This design was run with modified .lib files in place of the original ASAP7 PDK's. Gate delays, capacitances and power were changed (see the excerpt below), so these are not the results of the original ASAP7. The PDK's .lef, .gds and wire RC files are unchanged.

[config.mk]
export PLATFORM = asap7
export DESIGN_NAME = aoi_gate_exerciser
export DESIGN_NICKNAME = d
export VERILOG_FILES = /design/src/rtl/aoi_gate_exerciser_pkg.sv /design/src/rtl/aoi_gate_exerciser_golden.sv /design/src/rtl/aoi_gate_exerciser.sv
export SDC_FILE = /design/constraint.sdc
export NUM_CORES = 1
export LEC_CHECK = 0
export ABC_AREA = 1
export BUFFER_PORTS_ARGS = -buffer_cell BUFx4_ASAP7_75t_R
export CORE_ASPECT_RATIO = 1.1
export CORE_MARGIN = 1
export CORE_UTILIZATION = 52
export CORNER = TC
export DETAILED_ROUTE_END_ITERATION = 8
export GPL_ROUTABILITY_DRIVEN = 0
export MAX_ROUTING_LAYER = M5
export PLACE_DENSITY = 0.77
export SETUP_SLACK_MARGIN = 30.0
export SLEW_MARGIN = 10
export SYNTH_ARGS = -nofsm -noshare
export SYNTH_HDL_FRONTEND = slang
export SYNTH_HIERARCHICAL = 1
export SYNTH_MINIMUM_KEEP_SIZE = 0
export SYNTH_SLANG_ARGS = --single-unit
export TC_NLDM_LIB_FILES = /design/modified/asap7sc7p5t_AO_RVT_TT_nldm_211120.lib /design/modified/asap7sc7p5t_INVBUF_RVT_TT_nldm_220122.lib /design/modified/asap7sc7p5t_OA_RVT_TT_nldm_211120.lib /design/modified/asap7sc7p5t_SIMPLE_RVT_TT_nldm_211120.lib /design/modified/asap7sc7p5t_SEQ_RVT_TT_nldm_220123.lib
[constraint.sdc]
# times in ps, capacitances in fF
create_clock -name clk -period 217 [get_ports clk]
set_input_delay 65.1 -clock clk [delete_from_list [all_inputs] [get_ports clk]]
set_output_delay 65.1 -clock clk [all_outputs]
set_load 2 [all_outputs]
[src/rtl/aoi_gate_exerciser_pkg.sv]
// ============================================================================
// Module      : aoi_test_pkg
// Description : Shared state encoding, sweep constants and the AOI golden
//               function for the AOI gate exerciser.
// Revision    : 1.0 - initial release
// ============================================================================
`default_nettype none

package aoi_test_pkg;

    typedef enum logic [2:0] {
        IDLE   = 3'd0,
        DRIVE  = 3'd1,
        SETTLE = 3'd2,
        CHECK  = 3'd3,
        DONE   = 3'd4
    } aoi_state_e;

    localparam int         NUM_VECTORS = 16;
    localparam logic [3:0] LAST_VEC    = 4'hF;

    // Vector bit order is {a,b,c,d}; result order is {e,f,g}.
    function automatic logic [2:0] aoi_golden(input logic [3:0] v);
        logic e;
        logic f;
        e = v[3] & v[2];
        f = v[1] & v[0];
        return {e, f, ~(e | f)};
    endfunction

endpackage

`default_nettype wire

[src/rtl/aoi_gate_exerciser_golden.sv]
// ============================================================================
// Module      : aoi_golden_model
// Description : Combinational expected-response generator for one vector.
// Revision    : 1.0 - initial release
// ============================================================================
`default_nettype none

module aoi_golden_model
    import aoi_test_pkg::*;
(
    input  logic [3:0] vec_i,
    output logic [2:0] efg_o
);

    assign efg_o = aoi_golden(vec_i);

endmodule

`default_nettype wire

[src/rtl/aoi_gate_exerciser.sv]
// ============================================================================
// Module      : aoi_gate_exerciser
// Description : Sweeps all 16 input vectors into an external AOI gate,
//               checks each response and reports errors and pass/fail.
// Revision    : 1.0 - initial release
// ============================================================================
`default_nettype none

module aoi_gate_exerciser
    import aoi_test_pkg::*;
#(
    parameter int SETTLE_CYCLES = 2,
    parameter int ERR_W         = 5
) (
    input  logic             clk,
    input  logic             rst_n,
    input  logic             start_i,
    input  logic             abort_i,
    output logic             a_o,
    output logic             b_o,
    output logic             c_o,
    output logic             d_o,
    input  logic             e_in_i,
    input  logic             f_in_i,
    input  logic             g_in_i,
    output logic             busy_o,
    output logic             done_o,
    output logic             pass_o,
    output logic [ERR_W-1:0] err_count_o,
    output logic [3:0]       first_err_vec_o,
    output logic             first_err_valid_o
);

    localparam int                CNT_W         = (SETTLE_CYCLES > 1) ? $clog2(SETTLE_CYCLES) : 1;
    localparam logic [CNT_W-1:0]  C_SETTLE_LOAD = CNT_W'((SETTLE_CYCLES > 0) ? SETTLE_CYCLES - 1 : 0);
    localparam logic [ERR_W-1:0]  C_ERR_MAX     = {ERR_W{1'b1}};

    aoi_state_e       state_q, state_d;
    logic [3:0]       vec_idx_q, vec_idx_d;
    logic [3:0]       abcd_q, abcd_d;
    logic [CNT_W-1:0] settle_q, settle_d;
    logic [ERR_W-1:0] err_q, err_d;
    logic [3:0]       fev_q, fev_d;
    logic             fv_q, fv_d;
    logic             pass_q, pass_d;

    logic [2:0]       w_golden;
    logic             w_mismatch;
    logic [ERR_W-1:0] w_err_inc;

    aoi_golden_model u_golden (
        .vec_i (vec_idx_q),
        .efg_o (w_golden)
    );

    assign w_mismatch = ({e_in_i, f_in_i, g_in_i} != w_golden);
    assign w_err_inc  = (err_q == C_ERR_MAX) ? err_q : err_q + ERR_W'(1);

    always_ff @(posedge clk or negedge rst_n) begin
        if (!rst_n) begin
            state_q   <= IDLE;
            vec_idx_q <= 4'd0;
            abcd_q    <= 4'd0;
            settle_q  <= '0;
            err_q     <= '0;
            fev_q     <= 4'd0;
            fv_q      <= 1'b0;
            pass_q    <= 1'b0;
        end else begin
            state_q   <= state_d;
            vec_idx_q <= vec_idx_d;
            abcd_q    <= abcd_d;
            settle_q  <= settle_d;
            err_q     <= err_d;
            fev_q     <= fev_d;
            fv_q      <= fv_d;
            pass_q    <= pass_d;
        end
    end

    always_comb begin
        state_d   = state_q;
        vec_idx_d = vec_idx_q;
        abcd_d    = abcd_q;
        settle_d  = settle_q;
        err_d     = err_q;
        fev_d     = fev_q;
        fv_d      = fv_q;
        pass_d    = pass_q;

        // Abort freezes all results and only forces the state back to IDLE.
        if (abort_i) begin
            state_d = IDLE;
        end else begin
            case (state_q)
                IDLE: begin
                    if (start_i) begin
                        state_d   = DRIVE;
                        vec_idx_d = 4'd0;
                        err_d     = '0;
                        fv_d      = 1'b0;
                    end
                end
                DRIVE: begin
                    abcd_d   = vec_idx_q;
                    settle_d = C_SETTLE_LOAD;
                    state_d  = (SETTLE_CYCLES > 0) ? SETTLE : CHECK;
                end
                SETTLE: begin
                    if (settle_q == '0) begin
                        state_d = CHECK;
                    end else begin
                        settle_d = settle_q - CNT_W'(1);
                    end
                end
                CHECK: begin
                    if (w_mismatch) begin
                        err_d = w_err_inc;
                        if (!fv_q) begin
                            fev_d = vec_idx_q;
                            fv_d  = 1'b1;
                        end
                    end
                    if (vec_idx_q == LAST_VEC) begin
                        state_d = DONE;
                        pass_d  = (err_d == '0);
                    end else begin
                        vec_idx_d = vec_idx_q + 4'd1;
                        state_d   = DRIVE;
                    end
                end
                DONE: begin
                    state_d = IDLE;
                end
                default: begin
                    state_d = IDLE;
                end
            endcase
        end
    end

    assign {a_o, b_o, c_o, d_o} = abcd_q;
    assign busy_o               = (state_q == DRIVE) || (state_q == SETTLE) || (state_q == CHECK);
    assign done_o               = (state_q == DONE);
    assign pass_o               = pass_q;
    assign err_count_o          = err_q;
    assign first_err_vec_o      = fev_q;
    assign first_err_valid_o    = fv_q;

endmodule

`default_nettype wire

[asap7_excerpts/config.mk]
# Some lines of asap7/config.mk
# The design's config.mk overrides what is set with ?=.
export DONT_USE_CELLS          = *x1p*_ASAP7* *xp*_ASAP7*
export DONT_USE_CELLS          += SDF* ICG*
export IO_PLACER_H             ?= M4
export IO_PLACER_V             ?= M5
export PLACE_DENSITY ?= 0.60
export MIN_ROUTING_LAYER       ?= M2
export MIN_CLK_ROUTING_LAYER   ?= M4
export MAX_ROUTING_LAYER       ?= M7
[asap7_excerpts/tech.lef]
# Some lines of asap7/lef/asap7_tech_1x_201209.lef
LAYER M1
  TYPE ROUTING ;
  DIRECTION VERTICAL ;
  PITCH 0.036 ;
  WIDTH 0.018 ;
END M1
LAYER M2
  TYPE ROUTING ;
  DIRECTION HORIZONTAL ;
  WIDTH 0.018 ;
  PITCH 0.045 0.036 ;
END M2
LAYER M3
  TYPE ROUTING ;
  DIRECTION VERTICAL ;
  PITCH 0.036 ;
  WIDTH 0.018 ;
END M3
LAYER M4
  TYPE ROUTING ;
  DIRECTION HORIZONTAL ;
  PITCH 0.048 ;
  WIDTH 0.024 ;
END M4
LAYER M5
  TYPE ROUTING ;
  DIRECTION VERTICAL ;
  PITCH 0.048 ;
  WIDTH 0.024 ;
END M5
LAYER M6
  TYPE ROUTING ;
  DIRECTION HORIZONTAL ;
  PITCH 0.064 ;
  WIDTH 0.032 ;
END M6
LAYER M7
  TYPE ROUTING ;
  DIRECTION VERTICAL ;
  PITCH 0.064 ;
  WIDTH 0.032 ;
  TYPE ROUTING ;
  DIRECTION VERTICAL ;
END M7
# Some lines of asap7/lef/asap7sc7p5t_28_R_1x_220121a.lef
SITE asap7sc7p5t
  CLASS CORE ;
  SIZE 0.054 BY 0.270 ;
END asap7sc7p5t
[asap7_excerpts/setRC.tcl]
# Some lines of asap7/setRC.tcl
# kohm/um and fF/um, for estimates until the routed wires are extracted.
set_layer_rc -layer M2 -resistance 4.62311E-02 -capacitance 1.84542E-01
set_layer_rc -layer M3 -resistance 3.63251E-02 -capacitance 1.53955E-01
set_layer_rc -layer M4 -resistance 2.03083E-02 -capacitance 1.89434E-01
set_layer_rc -layer M5 -resistance 1.93005E-02 -capacitance 1.71593E-01
set_layer_rc -layer M6 -resistance 1.18619E-02 -capacitance 1.76146E-01
set_layer_rc -layer M7 -resistance 1.25311E-02 -capacitance 1.47030E-01
set_wire_rc -signal -resistance 3.23151E-02 -capacitance 1.73323E-01
set_wire_rc -clock -resistance 5.13971E-02 -capacitance 1.44549E-01
[asap7_excerpts/modified/cells.lib]
/* modified .lib: these are not the original PDK's values */
/* An excerpt, not the whole library; the values are the modified ones that the flow read. It holds,
   for a selection of cell families, the type with the most instances after synthesis of run 1. It
   also covers part of the worst setup path after layout of run 1. Delay tables are given for some
   arcs of that path, cut to the rows and columns near its slews and loads. Of an arc's conditions,
   only those that set its delay on the path are kept. Further tables are examples, with their first
   few index points only. All files have the units and conditions of the first. Everything else is
   left out. */
/* /design/modified/asap7sc7p5t_AO_RVT_TT_nldm_211120.lib (modified) */
library (asap7sc7p5t_AO_RVT_TT_nldm_211120) {
  delay_model : table_lookup;
  capacitive_load_unit (1,ff);
  leakage_power_unit : "1pW";
  time_unit : "1ps";
  voltage_unit : "1V";
  input_threshold_pct_fall : 50;
  input_threshold_pct_rise : 50;
  nom_voltage : 0.7;
  output_threshold_pct_fall : 50;
  output_threshold_pct_rise : 50;
  slew_lower_threshold_pct_fall : 10;
  slew_lower_threshold_pct_rise : 10;
  slew_upper_threshold_pct_fall : 90;
  slew_upper_threshold_pct_rise : 90;
  lu_table_template (delay_template_7x7_x1) {
    variable_1 : input_net_transition;
    variable_2 : total_output_net_capacitance;
  }
  cell (AO21x1_ASAP7_75t_R) {
    area : 0.08748;
    leakage_power () {
      value : 71.5865;
    }
    pin (Y) {
      direction : output;
      function : "(A1 * A2) + (B)";
      max_capacitance : 46.08;
    }
    pin (A1) {
      direction : input;
      capacitance : 0.489302;
    }
    pin (A2) {
      direction : input;
      capacitance : 0.501618;
    }
    pin (B) {
      direction : input;
      capacitance : 0.502249;
    }
  }
  cell (AO21x2_ASAP7_75t_R) {
    area : 0.10206;
    pin (Y) {
      direction : output;
      function : "(A1 * A2) + (B)";
      max_capacitance : 92.16;
      timing () {
        related_pin : "A1";
        timing_sense : positive_unate;
        timing_type : combinational;
        cell_rise (delay_template_7x7_x1) {
          index_1 ("5, 10");
          index_2 ("1.44, 2.88");
          values ( \
            "21.7041, 25.6201", \
            "22.9302, 26.8393" \
          );
        }
      }
    }
    pin (A1) {
      direction : input;
      capacitance : 0.489578;
    }
    pin (A2) {
      direction : input;
      capacitance : 0.503184;
    }
    pin (B) {
      direction : input;
      capacitance : 0.503752;
    }
  }
}
/* /design/modified/asap7sc7p5t_INVBUF_RVT_TT_nldm_220122.lib (modified) */
library (asap7sc7p5t_INVBUF_RVT_TT_nldm_211120) {
  lu_table_template (delay_template_7x7_x1) {
    variable_1 : input_net_transition;
    variable_2 : total_output_net_capacitance;
  }
  cell (BUFx3_ASAP7_75t_R) {
    area : 0.08748;
    leakage_power () {
      value : 87.9935;
    }
    pin (Y) {
      direction : output;
      function : "A";
      max_capacitance : 92.16;
      timing () {
        related_pin : "A";
        timing_sense : positive_unate;
        timing_type : combinational;
        cell_rise (delay_template_7x7_x1) {
          index_1 ("5, 10, 20");
          index_2 ("1.44, 2.88, 5.76");
          values ( \
            "10.8885, 12.5975, 15.5947", \
            "12.1467, 13.8472, 16.8425", \
            "14.4835, 16.1671, 19.1423" \
          );
        }
      }
    }
    pin (A) {
      direction : input;
      capacitance : 0.465897;
    }
  }
  cell (INVx1_ASAP7_75t_R) {
    area : 0.04374;
    leakage_power () {
      value : 29.1605;
    }
    pin (Y) {
      direction : output;
      function : "!A";
      max_capacitance : 46.08;
    }
    pin (A) {
      direction : input;
      capacitance : 0.619928;
    }
  }
  cell (INVx2_ASAP7_75t_R) {
    area : 0.05832;
    pin (Y) {
      direction : output;
      function : "!A";
      max_capacitance : 92.16;
      timing () {
        related_pin : "A";
        timing_sense : negative_unate;
        timing_type : combinational;
        cell_fall (delay_template_7x7_x1) {
          index_1 ("20, 40");
          index_2 ("1.44, 2.88");
          values ( \
            "10.0748, 13.6263", \
            "13.2298, 18.1384" \
          );
        }
      }
    }
    pin (A) {
      direction : input;
      capacitance : 1.19281;
    }
  }
}
/* /design/modified/asap7sc7p5t_OA_RVT_TT_nldm_211120.lib (modified) */
library (asap7sc7p5t_OA_RVT_TT_nldm_211120) {
  lu_table_template (delay_template_7x7_x1) {
    variable_1 : input_net_transition;
    variable_2 : total_output_net_capacitance;
  }
  cell (OAI21x1_ASAP7_75t_R) {
    area : 0.11664;
    leakage_power () {
      value : 74.2451;
    }
    pin (Y) {
      direction : output;
      function : "(!A1 * !A2) + (!B)";
      max_capacitance : 46.08;
      timing () {
        related_pin : "A1";
        timing_sense : negative_unate;
        timing_type : combinational;
        cell_rise (delay_template_7x7_x1) {
          index_1 ("5, 10, 20");
          index_2 ("0.72, 1.44");
          values ( \
            "9.40176, 11.9951", \
            "10.7822, 13.4016", \
            "13.6456, 16.4009" \
          );
        }
      }
    }
    pin (A1) {
      direction : input;
      capacitance : 1.07903;
    }
    pin (A2) {
      direction : input;
      capacitance : 0.923922;
    }
    pin (B) {
      direction : input;
      capacitance : 1.21317;
    }
  }
}
/* /design/modified/asap7sc7p5t_SIMPLE_RVT_TT_nldm_211120.lib (modified) */
library (asap7sc7p5t_SIMPLE_RVT_TT_nldm_211120) {
  lu_table_template (delay_template_7x7_x1) {
    variable_1 : input_net_transition;
    variable_2 : total_output_net_capacitance;
  }
  power_lut_template (power_template_7x7_x1) {
    variable_1 : input_transition_time;
    variable_2 : total_output_net_capacitance;
  }
  cell (AND2x2_ASAP7_75t_R) {
    area : 0.08748;
    leakage_power () {
      value : 92.8673;
    }
    pin (Y) {
      direction : output;
      function : "(A * B)";
      max_capacitance : 92.16;
    }
    pin (A) {
      direction : input;
      capacitance : 0.449493;
    }
    pin (B) {
      direction : input;
      capacitance : 0.489479;
    }
  }
  cell (AND2x4_ASAP7_75t_R) {
    area : 0.1458;
    pin (Y) {
      direction : output;
      function : "(A * B)";
      max_capacitance : 184.32;
      timing () {
        related_pin : "B";
        timing_sense : positive_unate;
        timing_type : combinational;
        cell_fall (delay_template_7x7_x1) {
          index_1 ("20, 40");
          index_2 ("2.88, 5.76, 11.52");
          values ( \
            "25.2363, 28.5092, 33.983", \
            "32.0044, 35.3452, 41.042" \
          );
        }
      }
    }
    pin (A) {
      direction : input;
      capacitance : 0.951223;
    }
    pin (B) {
      direction : input;
      capacitance : 0.917368;
    }
  }
  cell (NAND2x1_ASAP7_75t_R) {
    area : 0.08748;
    leakage_power () {
      value : 59.3031;
    }
    pin (Y) {
      direction : output;
      function : "(!A) + (!B)";
      max_capacitance : 46.08;
      timing () {
        related_pin : "A";
        timing_sense : negative_unate;
        timing_type : combinational;
        cell_rise (delay_template_7x7_x1) {
          index_1 ("5, 10");
          index_2 ("0.72, 1.44, 2.88");
          values ( \
            "9.85825, 12.6742, 18.1667", \
            "11.4879, 14.3963, 19.8704" \
          );
        }
      }
      internal_power () {
        related_pin : "B";
        rise_power (power_template_7x7_x1) {
          index_1 ("5, 10, 20");
          index_2 ("0.72, 1.44");
          values ( \
            "0.190017, 0.197576", \
            "0.182542, 0.188464", \
            "0.175147, 0.179653" \
          );
        }
      }
    }
    pin (A) {
      direction : input;
      capacitance : 0.891165;
    }
    pin (B) {
      direction : input;
      capacitance : 0.891298;
    }
  }
  cell (NOR2x1_ASAP7_75t_R) {
    area : 0.08748;
    leakage_power () {
      value : 52.5202;
    }
    pin (Y) {
      direction : output;
      function : "(!A * !B)";
      max_capacitance : 46.08;
      internal_power () {
        related_pin : "B";
        rise_power (power_template_7x7_x1) {
          index_1 ("5, 10, 20");
          index_2 ("0.72, 1.44, 2.88");
          values ( \
            "0.218958, 0.223249, 0.226332", \
            "0.212016, 0.218619, 0.220451", \
            "0.20725, 0.210768, 0.214677" \
          );
        }
      }
    }
    pin (A) {
      direction : input;
      capacitance : 0.771047;
    }
    pin (B) {
      direction : input;
      capacitance : 0.783229;
    }
  }
  cell (NOR2x2_ASAP7_75t_R) {
    area : 0.1458;
    pin (Y) {
      direction : output;
      function : "(!A * !B)";
      max_capacitance : 92.16;
      timing () {
        related_pin : "A";
        timing_sense : negative_unate;
        timing_type : combinational;
        cell_fall (delay_template_7x7_x1) {
          index_1 ("10, 20");
          index_2 ("1.44, 2.88, 5.76");
          values ( \
            "8.46264, 10.4538, 14.3566", \
            "11.0051, 13.3051, 17.225" \
          );
        }
      }
    }
    pin (A) {
      direction : input;
      capacitance : 1.48671;
    }
    pin (B) {
      direction : input;
      capacitance : 1.57914;
    }
  }
  cell (TIEHIx1_ASAP7_75t_R) {
    area : 0.04374;
    leakage_power () {
      value : 0.429648;
    }
    pin (H) {
      direction : output;
      function : "1";
    }
  }
  cell (XOR2x1_ASAP7_75t_R) {
    area : 0.17496;
    pin (Y) {
      direction : output;
      function : "(A * !B) + (!A * B)";
      max_capacitance : 46.08;
      timing () {
        related_pin : "B";
        timing_sense : positive_unate;
        timing_type : combinational;
        when : "!A";
        cell_rise (delay_template_7x7_x1) {
          index_1 ("10, 20");
          index_2 ("1.44, 2.88");
          values ( \
            "23.6538, 29.5254", \
            "26.4926, 32.4618" \
          );
        }
      }
    }
    pin (A) {
      direction : input;
      capacitance : 1.16963;
    }
    pin (B) {
      direction : input;
      capacitance : 1.17239;
    }
  }
  cell (XOR2x2_ASAP7_75t_R) {
    area : 0.16038;
    leakage_power () {
      value : 205.794;
    }
    pin (Y) {
      direction : output;
      function : "(A * !B) + (!A * B)";
      max_capacitance : 92.16;
    }
    pin (A) {
      direction : input;
      capacitance : 0.709044;
    }
    pin (B) {
      direction : input;
      capacitance : 0.748464;
    }
  }
}
/* /design/modified/asap7sc7p5t_SEQ_RVT_TT_nldm_220123.lib (modified) */
library (asap7sc7p5t_SEQ_RVT_TT_nldm_220123) {
  lu_table_template (delay_template_7x7) {
    variable_1 : input_net_transition;
    variable_2 : total_output_net_capacitance;
  }
  power_lut_template (passive_power_template_7x1) {
    variable_1 : input_transition_time;
  }
  cell (DFFASRHQNx1_ASAP7_75t_R) {
    area : 0.37908;
    leakage_power () {
      value : 126.964;
    }
    pin (QN) {
      direction : output;
      function : "IQN";
      max_capacitance : 46.08;
      timing () {
        related_pin : "CLK";
        timing_sense : non_unate;
        timing_type : rising_edge;
        cell_rise (delay_template_7x7) {
          index_1 ("20, 40");
          index_2 ("0.72, 1.44, 2.88, 5.76");
          values ( \
            "42.8382, 46.7919, 53.2714, 63.9897", \
            "47.0784, 51.0199, 57.5077, 68.2291" \
          );
        }
      }
    }
    pin (CLK) {
      direction : input;
      capacitance : 0.342545;
      internal_power () {
        when : "(!D * !RESETN * !SETN * !QN)";
        rise_power (passive_power_template_7x1) {
          index_1 ("5, 10");
          values ( \
            "0.267014, 0.264108" \
          );
        }
      }
    }
    pin (D) {
      direction : input;
      capacitance : 0.415642;
    }
    pin (RESETN) {
      direction : input;
      capacitance : 0.547445;
    }
    pin (SETN) {
      direction : input;
      capacitance : 0.798793;
    }
    ff (IQN,IQNN) {
      clear : "!SETN";
      clocked_on : "CLK";
      next_state : "!D";
      preset : "!RESETN";
    }
  }
}
# results with the modified .lib
# Use of the excerpt's cells after synthesis of run 1
[synth_cell_usage] cell="NOR2x1" n=34 area_um2=2.974
[synth_cell_usage] cell="INVx1" n=24 area_um2=1.050
[synth_cell_usage] cell="DFFASRHQNx1" n=23 area_um2=8.719
[synth_cell_usage] cell="NAND2x1" n=14 area_um2=1.225
[synth_cell_usage] cell="OAI21x1" n=10 area_um2=1.166
[synth_cell_usage] cell="INVx2" n=9 area_um2=0.525
[synth_cell_usage] cell="AO21x1" n=8 area_um2=0.700
[synth_cell_usage] cell="NOR2x2" n=6 area_um2=0.875
[synth_cell_usage] cell="AO21x2" n=6 area_um2=0.612
[synth_cell_usage] cell="XOR2x2" n=4 area_um2=0.642
[synth_cell_usage] cell="AND2x2" n=2 area_um2=0.175
[synth_cell_usage] cell="BUFx3" n=2 area_um2=0.175
[synth_cell_usage] cell="XOR2x1" n=1 area_um2=0.175
[synth_cell_usage] cell="AND2x4" n=1 area_um2=0.146
[synth_cell_usage] cell="TIEHIx1" n=1 area_um2=0.044
[synth_cell_usage] cell="types not in the excerpt (15)" n=28 area_um2=3.703
[synth_cell_usage] cell="total" n=173 area_um2=22.905

# Slew, load and delay along the final worst setup path of run 1
# With extracted wires. A load is pins plus wire; the timer also models wire resistance, so a delay can differ from the table's value at that load.
[layout_path_start] kind="register to register" launch_clk_at_ps=31.9
[layout_arcs] cell="DFFASRHQNx1" arc="CLK to QN" edge_in_out="rise to rise" input_wire_delay_ps=0.0 input_transition_ps=25.8 fanout=2 load_cap_fF=1.74 cell_delay_ps=49.3 out_arrival_ps=81.2
[layout_arcs] cell="INVx2" arc="A to Y" edge_in_out="rise to fall" input_wire_delay_ps=0.1 input_transition_ps=22.2 fanout=2 load_cap_fF=1.97 cell_delay_ps=11.7 out_arrival_ps=93.0
[layout_arcs] cell="INVx2" arc="A to Y" edge_in_out="fall to rise" input_wire_delay_ps=0.2 input_transition_ps=12.9 fanout=1 load_cap_fF=1.47 cell_delay_ps=9.6 out_arrival_ps=102.7
[layout_arcs] cell="NOR2x2" arc="A to Y" edge_in_out="rise to fall" input_wire_delay_ps=0.1 input_transition_ps=10.5 fanout=3 load_cap_fF=3.26 cell_delay_ps=11.0 out_arrival_ps=113.9
[layout_arcs] cell="NOR2x2" arc="B to Y" edge_in_out="fall to rise" input_wire_delay_ps=0.2 input_transition_ps=13.5 fanout=1 load_cap_fF=1.62 cell_delay_ps=9.0 out_arrival_ps=123.0
[layout_arcs] cell="XOR2x1" arc="B to Y" edge_in_out="rise to rise" input_wire_delay_ps=0.3 input_transition_ps=10.7 fanout=2 load_cap_fF=2.74 cell_delay_ps=29.1 out_arrival_ps=152.4
[layout_arcs] cell="NOR3x2" arc="A to Y" edge_in_out="rise to fall" input_wire_delay_ps=0.2 input_transition_ps=33.0 fanout=8 load_cap_fF=8.19 cell_delay_ps=23.8 out_arrival_ps=176.4
[layout_arcs] cell="AND2x4" arc="B to Y" edge_in_out="fall to fall" input_wire_delay_ps=0.9 input_transition_ps=32.2 fanout=2 load_cap_fF=2.14 cell_delay_ps=28.4 out_arrival_ps=205.8
[layout_arcs] cell="NOR2x1" arc="B to Y" edge_in_out="fall to rise" input_wire_delay_ps=0.2 input_transition_ps=9.6 fanout=1 load_cap_fF=0.60 cell_delay_ps=7.4 out_arrival_ps=213.3
[layout_arcs] cell="AO21x2" arc="A1 to Y" edge_in_out="rise to rise" input_wire_delay_ps=0.0 input_transition_ps=9.0 fanout=1 load_cap_fF=0.45 cell_delay_ps=20.0 out_arrival_ps=233.3
[layout_path_end] arrival_time_ps=233.3 t_required_ps=236.4 setup_slack_ps=3.0

# results with the modified .lib
==> run_results.csv, run 1 <==
group,metric,value,unit
floorplanning,initial_core_util,54.2,%
clocking,cts_root_buf,"BUFx2",
drt,drt_iter0_markers,24,
worst_setup_path,path_delay_family,"simple AND/OR/NAND/NOR gates",
layout,num_antenna_cells,0,
yosys,synthTopCellsByArea,"DFFASRHQNx1, NOR2x1, NAND2x1",
hold_path,min_path_type,"input pin to async pin",
yosys,syn_inst,173,
yosys,ys_seq_area_share,38.1,%
clocking,htree_levels,1,
yosys,yosys_warnings,33,
worst_setup_path,required,236,ps
yosys,yosys.area.top_type_share,38.1,%
sta,fin_crit_sh,98.6,%
placement,dpl_worst_slack,-0.837,ps
floorplanning,rows,25,
sta,skew,3.46,ps
yosys,synth_comb_area_leader,"simple AND/OR/NAND/NOR gates",
clocking,clk_pin_slew,26,ps
yosys,synth-compound-area-share,14.9,%
clocking,cts.sinks,23,
floorplanning,core_area,42.3,um2
floorplanning,die-area,74.6,um2
yosys,synth-seq-cells,23,
layout,final_nets,260,
floorplanning,ios,24,
sta,rsz0062_at_grt,"yes",
clocking,cts_made_buffers,3,
drt,route.vias.total,1621,
yosys,synth_top_area_cell,"DFFASRHQNx1",
layout,fin_cells,302,
yosys,synthSimpleGateAreaFrac,31.6,%
worst_setup_path,worst-setup-path-type,"flop to flop",
sta,relSlewSlack,83.1,%
yosys,synth.distinct_cells,30,
yosys,syn_area,22.9,um2
grt,grt_first_pass_wirelength,676,um
drt,ant_nets,0,
grt,first_global_vias,1584,
sta,fin_crit,214,ps
sta,tightest_slew,53.9,ps
sta,report.final.setup_viol,0,
clocking,clk_path_buf_depth,2,
floorplanning,die_x,8.33,um
layout,syn2layout_area_growth,36.7,%
grt,track_usage,9.26,%
grt,grt.overflow.total,0,
worst_setup_path,path_max_fanout,8,
pwr,leakagePower,14.6,nW
pwr,power_density,10400,nW/um2
yosys,async_flop_share,100,%
sta,drv_slew,0,
worst_setup_path,cpPeakStageDelay,49,ps
drt,firstDrtPassIters,3,
yosys,synthAdderAreaFrac,0,%
placement,place.port_buffers,23,
sta,fmax,4.67,GHz
sta,final.setup.worst_slack,3.05,ps
grt,grt_start_max_net_pins,24,
run_status,status,"finished, final reports clean",
run,cap_violations,0,
yosys,synthXorXnorAreaFrac,4.96,%
drt,wire_per_inst,1.34,um
layout,nFillCells,229,
clocking,clock_latency,32,ps
worst_setup_path,path_cells,"INVx2 > INVx2 > NOR2x2 > NOR2x2 > XOR2x1 > NOR3x2 > AND2x4 > NOR2x1 > AO21x2",
placement,dp.cells,277,
drt,via_per_inst,5.37,
drt,wirelength,406,um
yosys,synth_flop_cell,"DFFASRHQNx1",
worst_setup_path,crit_buf_inv,2,
clocking,cts_tree,"done",
yosys,avgSynthCellArea,0.132,um2
floorplanning,die_y,8.96,um
pwr,ir_worst_vdd,2.23,mV
clocking,ctsHoldBuffers,0,
worst_setup_path,worstPathArrival,233,ps
placement,hpwlAfterDp,312,um
layout,drive_gt1_share,46.0,%
worst_setup_path,cp-start-kind,"flop",
worst_setup_path,end_kind,"flop",
sta,hold_violations,0,
worst_setup_path,crit_slowest_cell,"DFFASRHQNx1",
drt,drc_errors,0,
-- kinds of logic after synthesis --
logic type             Yosys count
AO/OA/AOI/OAI                   32
XOR/XNOR                         7
buffers and inverters           42
flip-flops                      23
other                            1
AND/OR/NAND/NOR                 68
-- layer usage --
layer | track usage (%) | share of wire [%] | routed length [um]
M2 | 14.3 | 34 | 137
M3 | 16.6 | 55 | 224
M4 | 1.64 | 8.1 | 33
M5 | 1.65 | 2.7 | 11
M6 | - | 0 | 0
M7 | - | 0 | 0
-- synth_stat cells (2+ instances only) --
library cell,number
INVx3,2
NOR2x2,6
AO21x1,8
NOR3x2,2
AND3x1,2
INVx2,9
XOR2x2,4
DFFASRHQNx1,23
AND2x2,2
BUFx3,2
OA21x2,4
NOR3x1,3
XNOR2x2,2
OAI21x1,10
AO21x2,6
OAI22x1,2
INVx1,24
NAND2x1,14
INVx4,2
NOR2x1,34
NAND2x2,3
-- per-stage QoR --
| stage | hold WS [ps] | power [W] | utilization (%) | instance area (um2) | TNS [ps] |
|---|---|---|---|---|---|
| after floorplan | 41.8 | 0.000218 | - | 24.1 | -52.9 |
| after global placement | 43.0 | 0.000252 | 67.8 | 28.6 | 0 |
| after detailed placement | 44.1 | 0.000253 | 67.8 | 28.6 | -0.837 |
| after CTS | 33.5 | 0.000318 | 71.9 | 30.4 | 0 |
| after global routing | 31.1 | 0.000337 | 74.1 | 31.3 | -16.5 |
| final | 32.2 | 0.000324 | 74.1 | 31.3 | 0 |
-- placed cells by master, fill, tap and decap left out, drive strengths merged --
master / count
XOR2: 5
OA211: 1
AOI21: 1
BUF: 61
NAND3: 1
NOR3: 5
NAND2: 17
DFFASRHQN: 23
INV: 38
AO21: 14
OAI22: 2
XNOR2: 2
OAI21: 10
AND2: 3
TIEHI: 23
OA21: 4
AND3: 2
NOR2: 40
-- final timing paths --
| check | startpoint | endpoint | slack (ps) | cells past startpoint |
|---|---|---|---|---|
| worst max-delay path | vec_idx_q[1] | err_count_o[0] | 3 | 9 |
| worst min register to register | settle_q | settle_q | 43 | 1 |
| max in group asynchronous | rst_n | first_err_vec_o[0] | 171 | 1 |
| min in group clk | settle_q | settle_q | 43 | 1 |
| worst max register to register | vec_idx_q[1] | err_count_o[0] | 3 | 9 |
| worst min-delay path | rst_n | state_q[0] | 32 | 1 |
-- final cells by class --
class | instances | area (um2) | area share, %
Tie cell | 23 | 1.01 | 3.21
Inverter | 38 | 2.17 | 6.94
Tap cell | 50 | 1.46 | 4.66
Clock buffer | 4 | 0.423 | 1.35
Timing Repair Buffer | 57 | 5.53 | 17.6
Sequential cell | 23 | 8.72 | 27.8
Multi-Input combinational cell | 107 | 12.0 | 38.4
-- report_power, final --
part           internal (W)  switching, W  total (W)
clock network     0.0000242     0.0000330  0.0000572
logic             0.0000669     0.0000738   0.000141
registers          0.000113     0.0000133   0.000126
total              0.000204      0.000120   0.000324
-- state kept, by name (all words and copies together) (netlist names) --
signal             count
state_q                3
vec_idx_q              4
settle_q               1
err_count_o            5
first_err_valid_o      1
first_err_vec_o        4
abcd_q                 4
pass_o                 1
-- worst reg2reg max path: stages, from the launching register on --
cell and delay (ps):
DFFASRHQNx1 49, INVx2 12, INVx2 10, NOR2x2 11
NOR2x2 9, XOR2x1 29, NOR3x2 24, AND2x4 29
NOR2x1 8, AO21x2 20
-- timing repair --
| action | 4_1_cts | 5_1_grt |
|---|---|---|
| gates cloned | 0 | 0 |
| gates resized for setup | 8 | 7 |
| pin swaps | 2 | 10 |
| setup buffers | 13 | 8 |
| endpoints found under the setup margin | 22 | 20 |
Note: power is estimated with default switching activity, not from simulation.
==> run 2, diff against run 1 <==
CORE_UTILIZATION = 50   (was 52)
PLACE_DENSITY = 0.75   (was 0.77)
# results with the modified .lib
==> run_results.csv, run 2 (same netlist as run 1, synthesis figures left out) <==
group,metric,value,unit
run_status,status,"finished, final reports clean",
clocking,cts_tree,"done",
placement,placed_area,28.6,um2
sta,rsz0062_at_grt,"yes",
pwr,seqPwrFrac,39.2,%
layout,num_antenna_cells,0,
clocking,clock_latency,31,ps
placement,hpwlAfterDp,322,um
sta,report.final.setup_viol,0,
drt,ant_nets,0,
sta,hold_violations,0,
worst_setup_path,cp-start-kind,"flop",
drt,firstDrtPassIters,2,
pwr,p_comb_share,43.6,%
worst_setup_path,cp-startpoint,"vec_idx_q[1]",
pwr,p_sw,0.000120,W
worst_setup_path,end_kind,"flop",
grt,track_usage,9.38,%
drt,via_per_inst,5.30,
sta,fin_crit_sh,98.9,%
drt,wire_per_inst,1.37,um
pwr,power.internal,0.000204,W
drt,route.vias.total,1594,
worst_setup_path,required,246,ps
worst_setup_path,crit_path_end,"err_count_o[4]",
sta,tns,0,ps
sta,skew,2.66,ps
sta,fmax,4.66,GHz
sta,relSlewSlack,83.6,%
drt,wirelength,413,um
clocking,cts.sinks,23,
floorplanning,die_y,9.10,um
layout,final_cell_mix,"NOR2x1, BUFx3, DFFASRHQNx1, TIEHIx1, BUFx4",
floorplanning,rows,25,
layout,largest_reg_flops,5,
worst_setup_path,path_max_fanout,8,
sta,drv_slew,0,
worst_setup_path,cpPeakStageDelay,51,ps
layout,syn2layout_area_growth,36.4,%
drt,drc_errors,0,
worst_setup_path,r2r_slack,2,ps
layout,drive_gt1_share,45.8,%
floorplanning,core_area,43.4,um2
worst_setup_path,r2r_cells,10,
clocking,cts_root_buf,"BUFx2",
clocking,cts_made_buffers,3,
floorplanning,initial_core_util,52.8,%
worst_setup_path,worst-setup-path-type,"flop to flop",
worst_setup_path,worstPathArrival,243,ps
worst_setup_path,rr_startpoint,"vec_idx_q[1]",
layout,final_common_cell,"NOR2x1",
layout,fin_area,31.2,um2
placement,place.port_buffers,23,
hold_path,min_path_type,"input pin to async pin",
clocking,clk_pin_slew,24,ps
drt,drt_iter0_markers,15,
worst_setup_path,r2r_end,"err_count_o[4]",
layout,final_nets,259,
sta,fin_crit,215,ps
floorplanning,ios,24,
floorplanning,die-area,76.9,um2
clocking,ctsHoldBuffers,0,
grt,grt_start_max_net_pins,24,
floorplanning,die_x,8.45,um
pwr,ir_worst_vdd,2.01,mV
pwr,swShare,37.0,%
sta,hold-worst-slack,33.5,ps
pwr,leakagePower,14.4,nW
grt,grt_first_pass_wirelength,689,um
clocking,htree_levels,1,
run,cap_violations,0,
grt,first_global_vias,1599,
clocking,clk_path_buf_depth,2,
sta,tightest_slew,52.5,ps
pwr,clockPowerShare,17.2,%
pwr,power,0.000323,W
worst_setup_path,path_cells,"INVx2 > INVx2 > NOR2x2 > NOR2x2 > XOR2x1 > NOR3x2 > NOR2x1 > NAND2x1 > NOR2x1 > OA21x2",
pwr,power_density,10300,nW/um2
grt,grt.overflow.total,0,
worst_setup_path,crit_slowest_cell,"DFFASRHQNx1",
run 2: layout make-up:
| type | instances | area (um2) |
|---|---|---|
| fill | 227 | 12.1 |
| inverter | 38 | 2.17 |
| timing repair buffer | 56 | 5.38 |
| multi-input combinational | 107 | 12.1 |
| tie | 23 | 1.01 |
| tap | 50 | 1.46 |
| clock buffer | 4 | 0.423 |
| sequential | 23 | 8.72 |
run 2: worst min path at each step:
stage	startpoint	to	slack, ps	cells past startpoint
3_3_place_gp	settle_q	settle_q	43	1
5_1_grt	rst_n	state_q[2]	32	1
4_1_cts	rst_n	state_q[2]	34	1
3_5_place_dp	settle_q	settle_q	44	1
2_1_floorplan	settle_q	settle_q	42	1
6_report	rst_n	err_count_o[4]	34	1
run 2: routing by layer:
metal / track usage (%) / part of all wire (%) / wire length [um]
M2: 13.9 / 34 / 142
M3: 16.5 / 55 / 228
M4: 1.83 / 5.8 / 24
M5: 2.52 / 4.1 / 17
M6: - / 0 / 0
M7: - / 0 / 0
run 2: metrics by stage:
step / setup WS (ps) / utilization (%) / std cells
2_1_floorplan: -11.3 / - / 195
3_3_place_gp: 4.91 / 66.1 / 277
3_5_place_dp: -0.208 / 66.1 / 277
4_1_cts: 2.69 / 69.9 / 292
5_1_grt: -7.35 / 72.0 / 301
6_report: 2.41 / 72.0 / 301
run 2: what timing repair did:
action	CTS	global route
endpoints found under the setup margin	22	19
pin swaps	3	8
setup buffers	11	9
gates resized for setup	8	6
run 2: worst max-delay path, delay by kind of cell (launching register included):
kind,cells,cell delay [ps]
AOI/OAI and AO/OA,1,21
xor gates and xnor gates,1,30
buffers and inverters,2,22
DFF,1,51
and+or+nand+nor,6,85
run 2: power groups by stage:
stage	sequential [W]	combinational, W	clock, W
after floorplan	0.000128	0.0000895	0
after detailed placement	0.000131	0.000124	0
after CTS	0.000127	0.000135	0.0000572
after global placement	0.000130	0.000123	0
after global routing	0.000128	0.000148	0.0000598
final	0.000127	0.000141	0.0000556
